<file path="config.mk">
export PLATFORM = asap7
export DESIGN_NAME = pipe_hazard_ctrl
export DESIGN_NICKNAME = d
export VERILOG_FILES = /design/src/rtl/pipe_hazard_ctrl_pkg.sv /design/src/rtl/pipe_stage_shadow.sv /design/src/rtl/pipe_hazard_ctrl.sv
export SDC_FILE = /design/constraint.sdc
export NUM_CORES = 1
export LEC_CHECK = 0
export BUFFER_PORTS_ARGS = -buffer_cell BUFx2_ASAP7_75t_R
export CORE_AREA = 2 2 11.3 11.5
export CORNER = BC
export CTS_CLUSTER_DIAMETER = 30
export DETAILED_ROUTE_END_ITERATION = 16
export DIE_AREA = 0 0 13.3 13.5
export GPL_ROUTABILITY_DRIVEN = 0
export HOLD_SLACK_MARGIN = 5.0
export PLACE_DENSITY = 0.75
export SLEW_MARGIN = 20
export SYNTH_ARGS = -nofsm -noshare
export SYNTH_HDL_FRONTEND = slang
export SYNTH_SLANG_ARGS = --single-unit
export TNS_END_PERCENT = 50
</file>
<file path="constraint.sdc">
# times in ps, capacitances in fF
create_clock -name clk -period 280 [get_ports clk]
set_clock_uncertainty 20 [all_clocks]
set_input_delay 0 -clock clk [delete_from_list [all_inputs] [get_ports clk]]
set_output_delay 0 -clock clk [all_outputs]
set_load 1 [all_outputs]
</file>
<file path="src/rtl/pipe_hazard_ctrl_pkg.sv">
// rtl/pipe_hazard_ctrl_pkg.sv - shared codes for the pipeline hazard controller
package pipe_hazard_ctrl_pkg;

    typedef enum logic {
        PHC_RUN      = 1'b0,
        PHC_MEM_WAIT = 1'b1
    } phc_state_t;

    localparam int DEST_SRC_W = 2;
    localparam logic [DEST_SRC_W-1:0] DEST_SRC_ALU = 2'd0;
    localparam logic [DEST_SRC_W-1:0] DEST_SRC_MEM = 2'd1;
    localparam logic [DEST_SRC_W-1:0] DEST_SRC_PC  = 2'd2;

    localparam int MEM_OP_W = 2;
    localparam logic [MEM_OP_W-1:0] MEM_OP_NOP   = 2'd0;
    localparam logic [MEM_OP_W-1:0] MEM_OP_LOAD  = 2'd1;
    localparam logic [MEM_OP_W-1:0] MEM_OP_STORE = 2'd2;

    function automatic logic is_load_src(input logic [DEST_SRC_W-1:0] dest_src);
        return dest_src == DEST_SRC_MEM;
    endfunction

endpackage

</file>
<file path="src/rtl/pipe_stage_shadow.sv">
// rtl/pipe_stage_shadow.sv - enable/clear register holding one stage's control fields
module pipe_stage_shadow #(
    parameter int W = 9
) (
    input  logic         clk,
    input  logic         rst,
    input  logic         en,
    input  logic         clr,
    input  logic         d_valid,
    input  logic [W-1:0] d,
    output logic         q_valid,
    output logic [W-1:0] q
);

    always_ff @(posedge clk) begin
        if (rst) begin
            q_valid <= 1'b0;
            q       <= '0;
        end else if (en) begin
            q_valid <= d_valid && !clr;
            q       <= d;
        end
    end

endmodule

</file>
<file path="src/rtl/pipe_hazard_ctrl.sv">
// rtl/pipe_hazard_ctrl.sv - stall/bubble/flush/redirect sequencing for the 5-stage core
module pipe_hazard_ctrl
    import pipe_hazard_ctrl_pkg::*;
#(
    parameter int REG_ADDR_W  = 5,
    parameter int MEM_TIMEOUT = 64,
    parameter int CNT_W       = 32
) (
    input  logic                  clk,
    input  logic                  rst,
    input  logic                  id_valid,
    input  logic [REG_ADDR_W-1:0] id_rs1,
    input  logic [REG_ADDR_W-1:0] id_rs2,
    input  logic                  id_rs1_used,
    input  logic                  id_rs2_used,
    input  logic [REG_ADDR_W-1:0] id_rd,
    input  logic [DEST_SRC_W-1:0] id_dest_src,
    input  logic [MEM_OP_W-1:0]   id_mem_op,
    input  logic                  id_branch_op,
    input  logic                  ex_branch_taken,
    input  logic                  mem_ready,
    output logic                  pc_stall,
    output logic                  if_id_stall,
    output logic                  if_id_flush,
    output logic                  id_ex_stall,
    output logic                  id_ex_bubble,
    output logic                  ex_mem_stall,
    output logic                  mem_wb_bubble,
    output logic                  pc_redirect,
    output logic                  mem_err,
    output logic [CNT_W-1:0]      stall_cnt
);

    // Shadow layout: {rd, is_load, mem_op, branch_op}
    localparam int SW   = REG_ADDR_W + MEM_OP_W + 2;
    localparam int WC_W = $clog2(MEM_TIMEOUT + 1);

    logic                  ex_valid, mem_valid;
    logic [SW-1:0]         id_fields, ex_fields, mem_fields;
    logic [REG_ADDR_W-1:0] ex_rd;
    logic                  ex_is_load, ex_branch_op;
    logic [MEM_OP_W-1:0]   mem_op;
    logic                  mw, br, lu, br_win, lu_win;
    logic                  shadow_unused;
    phc_state_t            state, state_next;
    logic [WC_W-1:0]       wait_cnt;
    logic                  mem_err_q;
    logic [CNT_W-1:0]      stall_cnt_q;

    assign id_fields    = {id_rd, is_load_src(id_dest_src), id_mem_op, id_branch_op};
    assign ex_rd        = ex_fields[SW-1 -: REG_ADDR_W];
    assign ex_is_load   = ex_fields[MEM_OP_W+1];
    assign ex_branch_op = ex_fields[0];
    assign mem_op       = mem_fields[MEM_OP_W:1];
    assign shadow_unused = ^{mem_fields[SW-1:MEM_OP_W+1], mem_fields[0]};

    assign mw = mem_valid && (mem_op != MEM_OP_NOP) && !mem_ready;
    assign br = ex_valid && ex_branch_op && ex_branch_taken;
    assign lu = id_valid && ex_valid && ex_is_load && (ex_rd != '0) &&
                ((id_rs1_used && id_rs1 == ex_rd) || (id_rs2_used && id_rs2 == ex_rd));
    assign br_win = br && !mw;
    assign lu_win = lu && !mw && !br;

    pipe_stage_shadow #(.W(SW)) u_ex_shadow (
        .clk     (clk),
        .rst     (rst),
        .en      (!mw),
        .clr     (br || lu),
        .d_valid (id_valid),
        .d       (id_fields),
        .q_valid (ex_valid),
        .q       (ex_fields)
    );

    pipe_stage_shadow #(.W(SW)) u_mem_shadow (
        .clk     (clk),
        .rst     (rst),
        .en      (!mw),
        .clr     (1'b0),
        .d_valid (ex_valid),
        .d       (ex_fields),
        .q_valid (mem_valid),
        .q       (mem_fields)
    );

    // Outputs are forced low while rst is held, even before the registers clear
    assign pc_stall      = !rst && (mw || lu_win);
    assign if_id_stall   = !rst && (mw || lu_win);
    assign if_id_flush   = !rst && br_win;
    assign id_ex_stall   = !rst && mw;
    assign id_ex_bubble  = !rst && (br_win || lu_win);
    assign ex_mem_stall  = !rst && mw;
    assign mem_wb_bubble = !rst && mw;
    assign pc_redirect   = !rst && br_win;
    assign mem_err       = !rst && mem_err_q;
    assign stall_cnt     = rst ? '0 : stall_cnt_q;

    always_comb begin
        state_next = state;
        case (state)
            PHC_RUN:      if (mw) state_next = PHC_MEM_WAIT;
            PHC_MEM_WAIT: if (mem_ready) state_next = PHC_RUN;
            default:      state_next = PHC_RUN;
        endcase
    end

    // wait_cnt counts consecutive wait cycles, the first one included
    always_ff @(posedge clk) begin
        if (rst) begin
            state       <= PHC_RUN;
            wait_cnt    <= '0;
            mem_err_q   <= 1'b0;
            stall_cnt_q <= '0;
        end else begin
            state <= state_next;
            if (mw) begin
                if (wait_cnt != WC_W'(MEM_TIMEOUT)) wait_cnt <= wait_cnt + WC_W'(1);
                if (wait_cnt == WC_W'(MEM_TIMEOUT - 1)) mem_err_q <= 1'b1;
            end else begin
                wait_cnt <= '0;
            end
            if (pc_stall && stall_cnt_q != '1) stall_cnt_q <= stall_cnt_q + CNT_W'(1);
        end
    end

endmodule

</file>
-- After elaboration in Yosys (flattened, before gate mapping)
Index checks and enable logic that the tools add are counted.
- bits in registers: 54
- input port bits: 27
- output and inout bits: 41
- logic and storage cells: 50
- add/subtract/negate cells: 2
- eq/ne operators: 6
- mux-type cells: 1
- bitwise gates (word level): 1
- reduce and logical (&&, ||, !) cells: 33
- operators by type and width (kind ; count):
    $add 32x1->32 const B ; 1
    $mux 32 ; 1
    $ne 32x32->1 const B ; 1
    $logic_and 1x1->1 ; 20
    $eq 5x5->1 ; 2
    $add 7x1->7 const B ; 1
    $eq 7x6->1 const B ; 1
    $ne 7x7->1 const B ; 1
    $logic_not 1->1 ; 5
    $reduce_bool 5->1 ; 1
    $logic_or 1x1->1 ; 4
    $eq 2x1->1 const B ; 1
    $reduce_and 2->1 ; 1
    $reduce_bool 2->1 ; 1
    $reduce_or 2->1 ; 1
    $not 1->1 ; 1

-- Depth between registers and ports, before layout
Gate-level depths: netlist of the first run.
- depth in word-level cells: 9
- gate-level depth with buffers: 9
- mapped depth without buffers: 6

-- By module
From an unflattened synthesis of the first run, not the netlist that was laid out.
- cell total of the unflattened synthesis: 375
- area, all modules: 47.502 um2
- by module, submodules not included (module ; times used ; cells an instance ; area an instance (um2)):
    pipe_hazard_ctrl ; 1 ; 269 ; 34.525
    pipe_stage_shadow ; 2 ; 53 ; 6.488

-- Least setup slack after synthesis of the first run
No wires, ideal clock.
- kind: flip-flop to flip-flop
- start point: reg stall_cnt_q[0]
- end point: reg stall_cnt_q[12]
- library setup time: 15.2 ps
- arrival: 235.0 ps
- data required time: 244.8 ps
- slack: 9.8 ps
- cell stages (with the launch flop): 10
- buffers on the path: 3
- clock period less this slack: 270.2 ps
- path through: DFFHQNx1 > OR5x1 > OR3x1 > BUFx6f > NOR3x2 > AOI211x1 > BUFx6f > BUFx12f > NAND3x2 > AND3x2
- word-level cells in the longest chain between the ends: 2
- elaborated cells on any way between the ends: 3
- classes of those cells: 1 x add/sub; 1 x eq/ne; 1 x reduce/logical
- ends and longest elaborated chain (item ; line ; source):
    start: declaration ; pipe_hazard_ctrl.sv:48 ; logic [CNT_W-1:0] stall_cnt_q;
    start signal: assignment ; pipe_hazard_ctrl.sv:122 ; if (pc_stall && stall_cnt_q != '1) stall_cnt_q <= stall_cnt_q + CNT_W'(1);
    branches (longest 2 deep; another with $add 32x1->32) ; - ;
Several ways; the timed one is not identified.
A chain may end at the register's enable or synchronous reset.

-- Worst setup path in the final report of the first run
- start point: reg stall_cnt_q[4]
- end point: reg stall_cnt_q[28]
The elaborated chain is that of the path after synthesis.

==> parameters.txt, run 1 <==
Parameter                              Value

Run status
  Result of the run    finished clean

Global route
  Final global-route overflow total    0
  Largest net degree at the start of global routing    47
  Global-route wire length before repair    1520 um
  GR Layer Usage M3    0.137
  Vias in the first global route    between 3000 and 4000
  M2 capacity usage during global routing    0.124
  M4 routing resource usage after global routing    0.0325
  Overall fraction of global-route tracks in use    0.0640
  Most congested layer reported by global routing    M3

Yosys
  Synthesized area divided by synthesized cell count    0.128 um2
  Synthesized netlist net count    352
  Yosys warns    1
  Count of unique library cells instantiated by Yosys    34
  Main area contributors after synthesis    DFFHQNx1 (37%), NOR2x1 (9.5%), AO21x1 (4.8%)
  Area share of the largest cell type after synthesis    0.372
  Cells after Synth    roughly 330
  Post-synthesis cell area    41.5 um2
  Fraction of the yosys area taken by sequential cells    0.372
  Most frequent cells after synthesis    DFFHQNx1 (53), NOR2x1 (45), INVx1 (37)
  Number of flip-flops and latches in the synthesized netlist    53
  Most common cell in the netlist    DFFHQNx1
  Share of flip-flops with an asynchronous set or reset after synthesis    0
  Biggest area consumer among synthesized cells    DFFHQNx1
  Dominant synthesized flop cell    DFFHQNx1

Route
  Average wire length per cell after detail routing    1.78 um
  First-pass DRT Iterations    4
  Via Count    3365
  Drt via density    6.29
  Iter 0 DRT Violations    122
  Remaining number of nets flagged by the antenna check after routing    0
  Remaining design rule violation count    0
  Total Wirelength    between 900 and 1000 um
  Routed length on M2    332 um
  Routed wire length on M4    108 um
  Detailed-routed wire length on M3    approximately 480 um

Floorplan
  Total die area    180 um2
  Die outline height    13.5 um
  Initial standard-cell utilization of the core    0.490
  Number of placement rows    34
  Count of pins on the block boundary    between 60 and 70
  X dimension of the die    13.3 um
  CORE AREA    84.8 um2

Pwr
  Worst ir drop on vdd    roughly 0.0036 V
  Standby leakage power    ~33 nW
  Share of power burned in registers    0.524
  Power per standard cell area    slightly above 10000 nW/um2
  Relative contribution of combinational cells to total power    0.113
  Switching power summed over all nets    0.131 mW
  Share of power burned in the clock network    0.363
  Sw frac    0.236
  Cell Int Power    around 0.43 mW

STA
  Crit share post-route    0.976
  Worst Tran Pin Value    131 ps
  Min setup slack post-route    6.77 ps
  Final Critical Period    273 ps
  Count of final hold-check violations    0
  Setup repair after global routing missed its margin    no
  Total Neg Setup Slack    0 ps
  Count of pins over their slew limit    0
  Headroom to the max-slew limit    0.591
  Achievable Freq    ~3.7 GHz
  Final-report setup violation count    0
  Hold Slack    6.92 ps

Placed design
  Detail Placement HPWL    636 um
  Count of buffers inserted at the top-level ports    67
  Setup slack after placement    between 15 and 20 ps

Setup path
  Worst setup SP type    flop
  Signal arrival time at the worst endpoint    285 ps
  Endpoint class of the critical path    flop
  Worst setup path category    flop to flop
  Worst EP required    292 ps
  Max Fanout on Critical Path    8

Clock network
  Insertion delay of the later-clocked pin in the worst-skew pair    between 40 and 50 ps
  Clk buf depth    2
  Number of H-tree levels    2
  Clock slew at reported path FFs    40 ps
  Clock buffers created by TritonCTS    5
  CTS tree    built
  Number of sinks handled by clock tree synthesis    53
  Clk Tree Root Cell    BUFx2
  Setup Buffers After CTS    0

Worst hold path
  Class of the tightest hold or removal check    input port to flop

Cells and area
  Share of post-route cells with drive strength above 1    0.435
  Footprint of the flip-flops and latches    15.5 um2
  Count of inserted antenna diode cells    0
  Final layout net count    493
  Filler Cells Inserted    427
  Area Growth Syn to Fin    30.9%
  Multi-input combinational cell area    22.5 um2

Run
  Maximum Capacitance Violations    0
[layout make-up]
| cell class | count | share of cell area |
|---|---|---|
| Inverter | 37 | 0.0301 |
| Clock buffer | 7 | 0.0191 |
| Clock inverter | 1 | 0.00215 |
| Tap cell | 68 | 0.0365 |
| Multi-Input combinational cell | 214 | 0.414 |
| Timing Repair Buffer | 155 | 0.213 |
| Sequential cell | 53 | 0.285 |
[registers in the layout, indices dropped and copies added (netlist names)]
name,cells
u_mem_shadow.q,2
u_ex_shadow.q,9
stall_cnt_q,32
u_ex_shadow.q_valid,1
wait_cnt,7
mem_err_q,1
u_mem_shadow.q_valid,1
[cell families after synthesis]
group	after synthesis	share of synthesized area
DFF	53	0.372
and+or+nand+nor	138	0.316
AOI/OAI and AO/OA	66	0.187
buffers and inverters	58	0.0857
xor gates and xnor gates	10	0.0387
[routing by layer]
| layer | part of all wire | up-vias |
|---|---|---|
| M7 | 0 | - |
| M5 | 0.034 | 0 |
| M6 | 0 | 0 |
| M4 | 0.11 | 38 |
| M3 | 0.50 | 204 |
| M2 | 0.35 | 1734 |
| M1 | - | 1389 |
[metrics by stage]
step | cells | total power, mW | area, um2 | utilization
floorplan | 325 | 0.331 | 41.5 | -
global placement | 454 | 0.341 | 47.8 | 0.564
detailed placement | 454 | 0.342 | 47.8 | 0.564
CTS | 535 | 0.553 | 54.3 | 0.640
global route | 535 | 0.569 | 54.3 | 0.641
finish | 535 | 0.557 | 54.3 | 0.641
[final timing paths]
kind / start / cells after the start / to / slack [ps]
max: stall_cnt_q[4]$_SDFFE_PP0P_ / 6 / stall_cnt_q[28]$_SDFFE_PP0P_ / 7
min: mem_ready / 7 / wait_cnt[1]$_SDFFE_PP0P_ / 7
max reg2reg: stall_cnt_q[4]$_SDFFE_PP0P_ / 6 / stall_cnt_q[28]$_SDFFE_PP0P_ / 7
min reg2reg: mem_err_q$_SDFFE_PP0P_ / 1 / mem_err_q$_SDFFE_PP0P_ / 18
[cells in the final DEF, fill, tap and decap left out, types with 8 or more instances in the layout]
master / Yosys / routed
AOI21x1: 8 / 8
DFFHQNx1: 53 / 51
AND3x1: 20 / 20
INVx1: 37 / 36
BUFx3: 0 / 14
AO21x1: 23 / 23
NAND2x1: 11 / 11
OR3x1: 16 / 16
NOR2x1: 45 / 45
AND2x2: 8 / 8
XOR2x2: 9 / 9
OR4x1: 13 / 13
AO22x1: 8 / 8
BUFx2: 17 / 145
[critical path: stages (launching register included)]
cell,delay [ps]
DFFHQNx1,43
OR5x1,44
OR3x1,47
OR3x2,39
OR4x1,28
OR3x1,25
AOI221x1,12
[what timing repair did]
| item | CTS | global route |
|---|---|---|
| endpoints found under the setup margin | 0 | 2 |
| hold buffers | 73 | 0 |
| gates resized for setup | 0 | 3 |
| endpoints found under the hold margin | 38 | 0 |
[power groups by stage]
stage	sequential (mW)	clock [mW]	combinational (mW)
after floorplan	0.301	0	0.0299
after global placement	0.302	0	0.0394
after detailed placement	0.302	0	0.0397
after CTS	0.291	0.201	0.0610
after global routing	0.292	0.211	0.0655
final	0.292	0.202	0.0627
Power figures use the tool's default switching activity.
==> run 2: changes to the inputs <==
PLACE_DENSITY = 0.72   (was 0.75)
clock period = 310 ps   (was 280 ps; I/O delays follow)
==> run 2 against run 1 <==
Non-clock buffer count down 6. Combinational power down 11%. Sequential share of layout area increased by 0.38 points. Final cell count decreased by 1.1%. Die area unchanged.
==> parameters.txt, run 2 (synthesis results as in run 1) <==
Parameter                              Value

Pwr
  Worst ir drop on vdd    0.00291 V (-19%)
  Sw frac    0.249 (+0.0136)
  Share of power burned in registers    0.569 (+0.045)
  Power per standard cell area    8660 nW/um2 (-16%)
  Cell Int Power    0.348 mW (-18%)
  Relative contribution of combinational cells to total power    0.121 (+0.008)
  Share of power burned in the clock network    0.310 (-0.053)
  PnR Total Power    0.463 mW (-17%)
  Standby leakage power    31.7 nW (-3.5%)
  Switching power summed over all nets    0.116 mW (-12%)

Setup path
  Worst setup path category    flop to flop
  Cell with the largest stage delay on the worst path    DFFHQNx1
  Worst setup SP type    flop
  Critical path cell sequence    OR5x1, OR3x1, BUFx3, OR3x2, OR4x1, OR3x1, AOI221x1
  Max Fanout on Critical Path    7 (-1)
  Critical Path Most Common Cell    OR3x1
  Endpoint class of the critical path    flop
  Worst EP required    323 ps (+31 ps)
  Reg2Reg Launch Point    stall_cnt_q[1]$_SDFFE_PP0P_
  Longest individual stage delay on the worst path    54 ps (+6 ps)
  Signal arrival time at the worst endpoint    297 ps (+12 ps)
  Reg2reg path depth    7 (+1)
  Setup slack, reg-to-reg    26 ps (+19 ps)
  Endpoint of the lowest-slack register-to-register path    stall_cnt_q[28]$_SDFFE_PP0P_

STA
  Crit share post-route    0.917 (-0.0586)
  Achievable Freq    3.52 GHz (-3.9%)
  Total Neg Setup Slack    0 ps (unchanged)
  Count of final hold-check violations    0 (unchanged)
  Headroom to the max-slew limit    0.676 (+0.0847)
  Final Critical Period    284 ps (+11.1 ps)
  Count of pins over their slew limit    0 (unchanged)
  Worst Tran Pin Value    104 ps (-27.1 ps)
  Final-report setup violation count    0 (unchanged)
  Setup repair after global routing missed its margin    no

Cells and area
  Area Growth Syn to Fin    28.9%
  End-of-flow core utilization    0.631 (-0.00963)
  Register ranked first by flip-flop count    stall_cnt_q
  Filler-free cell count of the finished design    529 (-1.1%)
  Most frequent cells in the layout    BUFx2 (143), DFFHQNx1 (53), NOR2x1 (45)
  Largest regs    stall_cnt_q: 32 flops, u_ex_shadow.q: 9 flops, wait_cnt: 7 flops
  Largest register FFs    32 (unchanged)
  Final layout net count    487 (-1.2%)
  Share of post-route cells with drive strength above 1    0.421 (-0.0139)
  Count of inserted antenna diode cells    0 (unchanged)
  Most common cell after layout, fill and taps aside    BUFx2

Route
  Via Count    3357 (-0.24%)
  Drt via density    6.35 (+0.89%)
  Average wire length per cell after detail routing    1.82 um (+2.5%)
  Total Wirelength    964 um (+1.4%)
  Remaining number of nets flagged by the antenna check after routing    0 (unchanged)
  Remaining design rule violation count    0 (unchanged)
  First-pass DRT Iterations    3 (-1)
  Iter 0 DRT Violations    78 (-36%)

Clock network
  Number of H-tree levels    2 (unchanged)
  Post-cts resize count    0 (unchanged)
  Number of sinks handled by clock tree synthesis    53 (unchanged)
  Clk buf depth    2 (unchanged)
  CTS tree    built
  CTS Hold Bufs    71 (-2.7%)
  Insertion delay of the later-clocked pin in the worst-skew pair    45 ps (about the same)
  Clk Tree Root Cell    BUFx2
  Clock slew at reported path FFs    38 ps (-2 ps)
  Setup Buffers After CTS    0 (unchanged)
  Clock buffers created by TritonCTS    5 (unchanged)

Worst hold path
  Endpoint with the worst hold slack    wait_cnt[1]$_SDFFE_PP0P_
  Worst Hold Path Cells    7 (unchanged)
  Class of the tightest hold or removal check    input port to flop
  Launch instance of the worst min-delay path    mem_ready

Global route
  Overall fraction of global-route tracks in use    0.0647 (+0.000732)
  Largest net degree at the start of global routing    34 (-28%)
  Global-route wire length before repair    1570 um (+3.1%)
  Vias in the first global route    3236 (-0.89%)
  Final global-route overflow total    0 (unchanged)

Run
  Maximum Capacitance Violations    0 (unchanged)

Placed design
  Detail Placement HPWL    666 um (+4.7%)
  Cell Count Post-Placement    450 (-0.88%)
  Count of buffers inserted at the top-level ports    67 (unchanged)

Run status
  Result of the run    finished clean

Floorplan
  Initial standard-cell utilization of the core    0.490 (unchanged)
  CORE AREA    84.8 um2 (unchanged)
  Number of placement rows    34 (unchanged)
  X dimension of the die    13.3 um (unchanged)
  Die outline height    13.5 um (unchanged)
  Count of pins on the block boundary    68 (unchanged)
  Total die area    180 um2 (unchanged)
[run 2: changes by cell type in the layout (fill, tap and decap cells not counted), sizes merged]
cell / before / now
BUF: 162 / 156
[run 2: metal layers]
| metal | track usage | vias up | wire length [um] |
|---|---|---|---|
| M7 | 0 | - | 0 |
| M3 | 0.136 | 184 | 468 |
| M5 | 0.0150 | 0 | 32 |
| M6 | 0 | 0 | 0 |
| M1 | - | 1377 | - |
| M2 | 0.134 | 1756 | 367 |
| M4 | 0.0284 | 40 | 95 |
[run 2: how the worst max path moves through the flow]
| stage | slack, ps | to | cells after the start | from |
|---|---|---|---|---|
| 3_3_place_gp | 36 | stall_cnt_q[12]$_SDFFE_PP0P_ | 7 | stall_cnt_q[1]$_SDFFE_PP0P_ |
| 2_1_floorplan | 40 | stall_cnt_q[12]$_SDFFE_PP0P_ | 9 | stall_cnt_q[0]$_SDFFE_PP0P_ |
| 5_1_grt | 20 | stall_cnt_q[12]$_SDFFE_PP0P_ | 7 | stall_cnt_q[1]$_SDFFE_PP0P_ |
| 6_report | 26 | stall_cnt_q[28]$_SDFFE_PP0P_ | 7 | stall_cnt_q[1]$_SDFFE_PP0P_ |
| 4_1_cts | 25 | stall_cnt_q[28]$_SDFFE_PP0P_ | 7 | stall_cnt_q[1]$_SDFFE_PP0P_ |
| 3_5_place_dp | 33 | stall_cnt_q[12]$_SDFFE_PP0P_ | 7 | stall_cnt_q[1]$_SDFFE_PP0P_ |
[run 2: layout make-up]
cell class / count / area (um2)
Clock inverter: 1 / 0.102
Clock buffer: 7 / 0.714
Tap cell: 68 / 1.98
Inverter: 37 / 1.62
Timing Repair Buffer: 149 / 11.1
Sequential cell: 53 / 15.5
Fill cell: 422 / 31.3
Multi-Input combinational cell: 214 / 22.5
[run 2: stage by stage]
| stage | instance area (um2) | worst slack (ps) | hold WS [ps] |
|---|---|---|---|
| after floorplan | 41.5 | 39.8 | -17.4 |
| after global placement | 47.5 | 36.3 | -5.78 |
| after detailed placement | 47.5 | 33.1 | -5.56 |
| after CTS | 53.5 | 25.2 | 6.33 |
| after global routing | 53.5 | 19.6 | 7.79 |
| final | 53.5 | 25.7 | 5.88 |
[run 2: worst max-delay path, delay by kind of cell, from the launching register on]
kind	cells	cell delay, ps
compound gates	1	12
buf+inv	1	22
flops	1	54
simple gates	5	164
[run 2: power groups by stage]
stage | logic, mW | clock network [mW] | registers (mW)
final | 0.0560 | 0.144 | 0.263
after global routing | 0.0584 | 0.151 | 0.264
after CTS | 0.0547 | 0.143 | 0.263
after detailed placement | 0.0359 | 0 | 0.273
after global placement | 0.0355 | 0 | 0.273
after floorplan | 0.0270 | 0 | 0.272
==> run 3: changes to the inputs <==
CORE_AREA = 1 1 10.3 10.5   (was 2 2 11.3 11.5)
DIE_AREA = 0 0 11.3 11.5   (was 0 0 13.3 13.5)
==> run 3 against run 2 <==
Combinational power barely moved. Core utilization fell by 0.65 points. Via count fell by 3.6%. Worst hold slack improved by 2.6 ps. Sequential cell count did not move. Final cell count fell by 1.5%. Die area fell by 28%. Critical path depth did not move. Clock power rose by 8%. Largest cell class unchanged. Highest routed layer unchanged.
==> parameters.txt, run 3 (synthesis results as in run 1) <==
Parameter                              Value

Run status
  Result of the run    finished clean

Route
  Drt via density    6.21 (-2.1%)
  First-pass DRT Iterations    4 (+1)
  Remaining design rule violation count    0 (unchanged)
  Via Count    3236 (-3.6%)
  Total Wirelength    859 um (-11%)
  Remaining number of nets flagged by the antenna check after routing    0 (unchanged)
  Iter 0 DRT Violations    66 (-15%)
  Average wire length per cell after detail routing    1.65 um (-9.5%)

Setup path
  Signal arrival time at the worst endpoint    311 ps (+14 ps)
  Longest individual stage delay on the worst path    53 ps (about the same)
  Critical path cell sequence    OR5x1, OR3x1, NOR3x2, AOI211x1, BUFx6f, XNOR2x2, AND2x2
  Reg2reg path depth    7 (unchanged)
  Worst setup SP type    flop
  Max Fanout on Critical Path    38 (+31)
  Total number of cells along the worst setup path    7 (unchanged)
  Cell with the largest stage delay on the worst path    DFFHQNx1
  Worst EP required    325 ps (+2 ps)
  Kind of cell adding the most delay to the critical path    simple AND/OR/NAND/NOR gates
  Sum of buffers and inverters on the critical path    1 (unchanged)
  Worst setup path category    flop to flop
  Endpoint class of the critical path    flop

Cells and area
  Footprint of the flip-flops and latches    15.5 um2 (unchanged)
  Count of inserted antenna diode cells    0 (unchanged)
  Multi-input combinational cell area    22.5 um2 (unchanged)
  Register ranked first by flip-flop count    stall_cnt_q
  Filler-free cell count of the finished design    521 (-1.5%)
  Most frequent cells in the layout    BUFx2 (142), DFFHQNx1 (53), NOR2x1 (45)
  Largest register FFs    32 (unchanged)
  Fin area    52.9 um2 (-1.0%)
  Largest regs    stall_cnt_q: 32 flops, u_ex_shadow.q: 9 flops, wait_cnt: 7 flops
  Area Growth Syn to Fin    27.6%
  Most common cell after layout, fill and taps aside    BUFx2
  Final layout net count    480 (-1.4%)
  Filler Cells Inserted    434 (+2.8%)
  Share of post-route cells with drive strength above 1    0.411 (-0.0102)
  End-of-flow core utilization    0.625 (-0.00654)

Clock network
  Number of sinks handled by clock tree synthesis    53 (unchanged)
  Clk buf depth    2 (unchanged)
  Clock slew at reported path FFs    34 ps (-5 ps)
  Insertion delay of the later-clocked pin in the worst-skew pair    43 ps (about the same)
  CTS tree    built
  Clk Tree Root Cell    BUFx2
  Clock buffers created by TritonCTS    5 (unchanged)
  Number of H-tree levels    2 (unchanged)

Pwr
  Sw frac    0.229 (-0.0204)
  Cell Int Power    0.365 mW (+5.0%)
  Share of power burned in registers    0.556 (-0.013)
  Worst ir drop on vdd    0.00301 V (+3.3%)
  Relative contribution of combinational cells to total power    0.118 (-0.003)
  Switching power summed over all nets    0.108 mW (-6.1%)
  Standby leakage power    30.9 nW (-2.7%)
  Power per standard cell area    8950 nW/um2 (+3.3%)
  Share of power burned in the clock network    0.327 (+0.017)

STA
  Crit share post-route    0.955 (+0.0378)
  Headroom to the max-slew limit    0.569 (-0.107)
  Worst Tran Pin Value    138 ps (+34.4 ps)
  Final-report setup violation count    0 (unchanged)
  Achievable Freq    3.38 GHz (-4.0%)
  Hold Slack    8.44 ps (+2.56 ps)
  Setup repair after global routing missed its margin    no
  Count of final hold-check violations    0 (unchanged)
  Total Neg Setup Slack    0 ps (unchanged)
  Count of pins over their slew limit    0 (unchanged)
  Final Critical Period    296 ps (+11.7 ps)

Floorplan
  X dimension of the die    11.3 um (-15%)
  Number of placement rows    34 (unchanged)
  Total die area    130 um2 (-28%)
  Count of pins on the block boundary    68 (unchanged)
  CORE AREA    84.8 um2 (unchanged)
  Die outline height    11.5 um (-15%)
  Initial standard-cell utilization of the core    0.490 (unchanged)

Placed design
  Count of buffers inserted at the top-level ports    67 (unchanged)
  Detail Placement HPWL    552 um (-17%)
  Cell Count Post-Placement    444 (-1.3%)
  DP Area    46.9 um2 (-1.2%)

Worst hold path
  Worst Hold Path Cells    7 (unchanged)
  Class of the tightest hold or removal check    input port to flop

Global route
  Overall fraction of global-route tracks in use    0.0818 (+0.0171)
  Largest net degree at the start of global routing    50 (+47%)
  Vias in the first global route    3160 (-2.3%)
  Final global-route overflow total    0 (unchanged)
  Global-route wire length before repair    1410 um (-10%)

Run
  Maximum Capacitance Violations    0 (unchanged)
==> run 3: worst paths after layout <==
check / from / end / slack [ps]
max: stall_cnt_q[1]$_SDFFE_PP0P_ / stall_cnt_q[0]$_SDFFE_PP0P_ / 14
min: rst / u_mem_shadow.q_valid$_SDFFE_PP0N_ / 8
max reg2reg: stall_cnt_q[1]$_SDFFE_PP0P_ / stall_cnt_q[0]$_SDFFE_PP0P_ / 14
min reg2reg: mem_err_q$_SDFFE_PP0P_ / mem_err_q$_SDFFE_PP0P_ / 17
==> run 3: power by group through the flow <==
stage / sequential, mW / combinational (mW) / clock [mW]
final: 0.263 / 0.0557 / 0.155
after detailed placement: 0.273 / 0.0359 / 0
after global placement: 0.273 / 0.0356 / 0
after global routing: 0.264 / 0.0579 / 0.162
after CTS: 0.263 / 0.0542 / 0.156
after floorplan: 0.272 / 0.0270 / 0
==> run 3: layer usage <==
| layer | routed length (um) | global-route usage |
|---|---|---|
| M2 | 309 | 0.170 |
| M3 | 438 | 0.172 |
| M4 | 80 | 0.0306 |
| M5 | 31 | 0.0247 |
| M6 | 0 | 0 |
| M7 | 0 | 0 |
==> run 3: per-stage QoR <==
| stage | total power, mW | worst slack [ps] |
|---|---|---|
| after floorplan | 0.299 | 39.8 |
| after global placement | 0.309 | 26.8 |
| after detailed placement | 0.309 | 22.1 |
| after CTS | 0.474 | 22.0 |
| after global routing | 0.483 | 3.43 |
| final | 0.474 | 13.9 |
==> run 3: layout make-up <==
cell class | instances | area share
sequential | 53 | 0.292
multi-input combinational | 214 | 0.425
tap | 68 | 0.0375
inverter | 37 | 0.0306
timing repair buffer | 142 | 0.198
clock buffer | 7 | 0.0174
==> run 3: worst min-delay path: cells and delay by family <==
kind | cells | cell delay, ps
buffers and inverters | 5 | 63
and+or+nand+nor | 1 | 14
AOI/OAI and AO/OA | 1 | 6
==> run 3: repair_timing <==
action	4_1_cts	5_1_grt
gates resized for setup	0	0
setup buffers	0	0
hold buffers	70	0
hold endpoints to repair	38	0
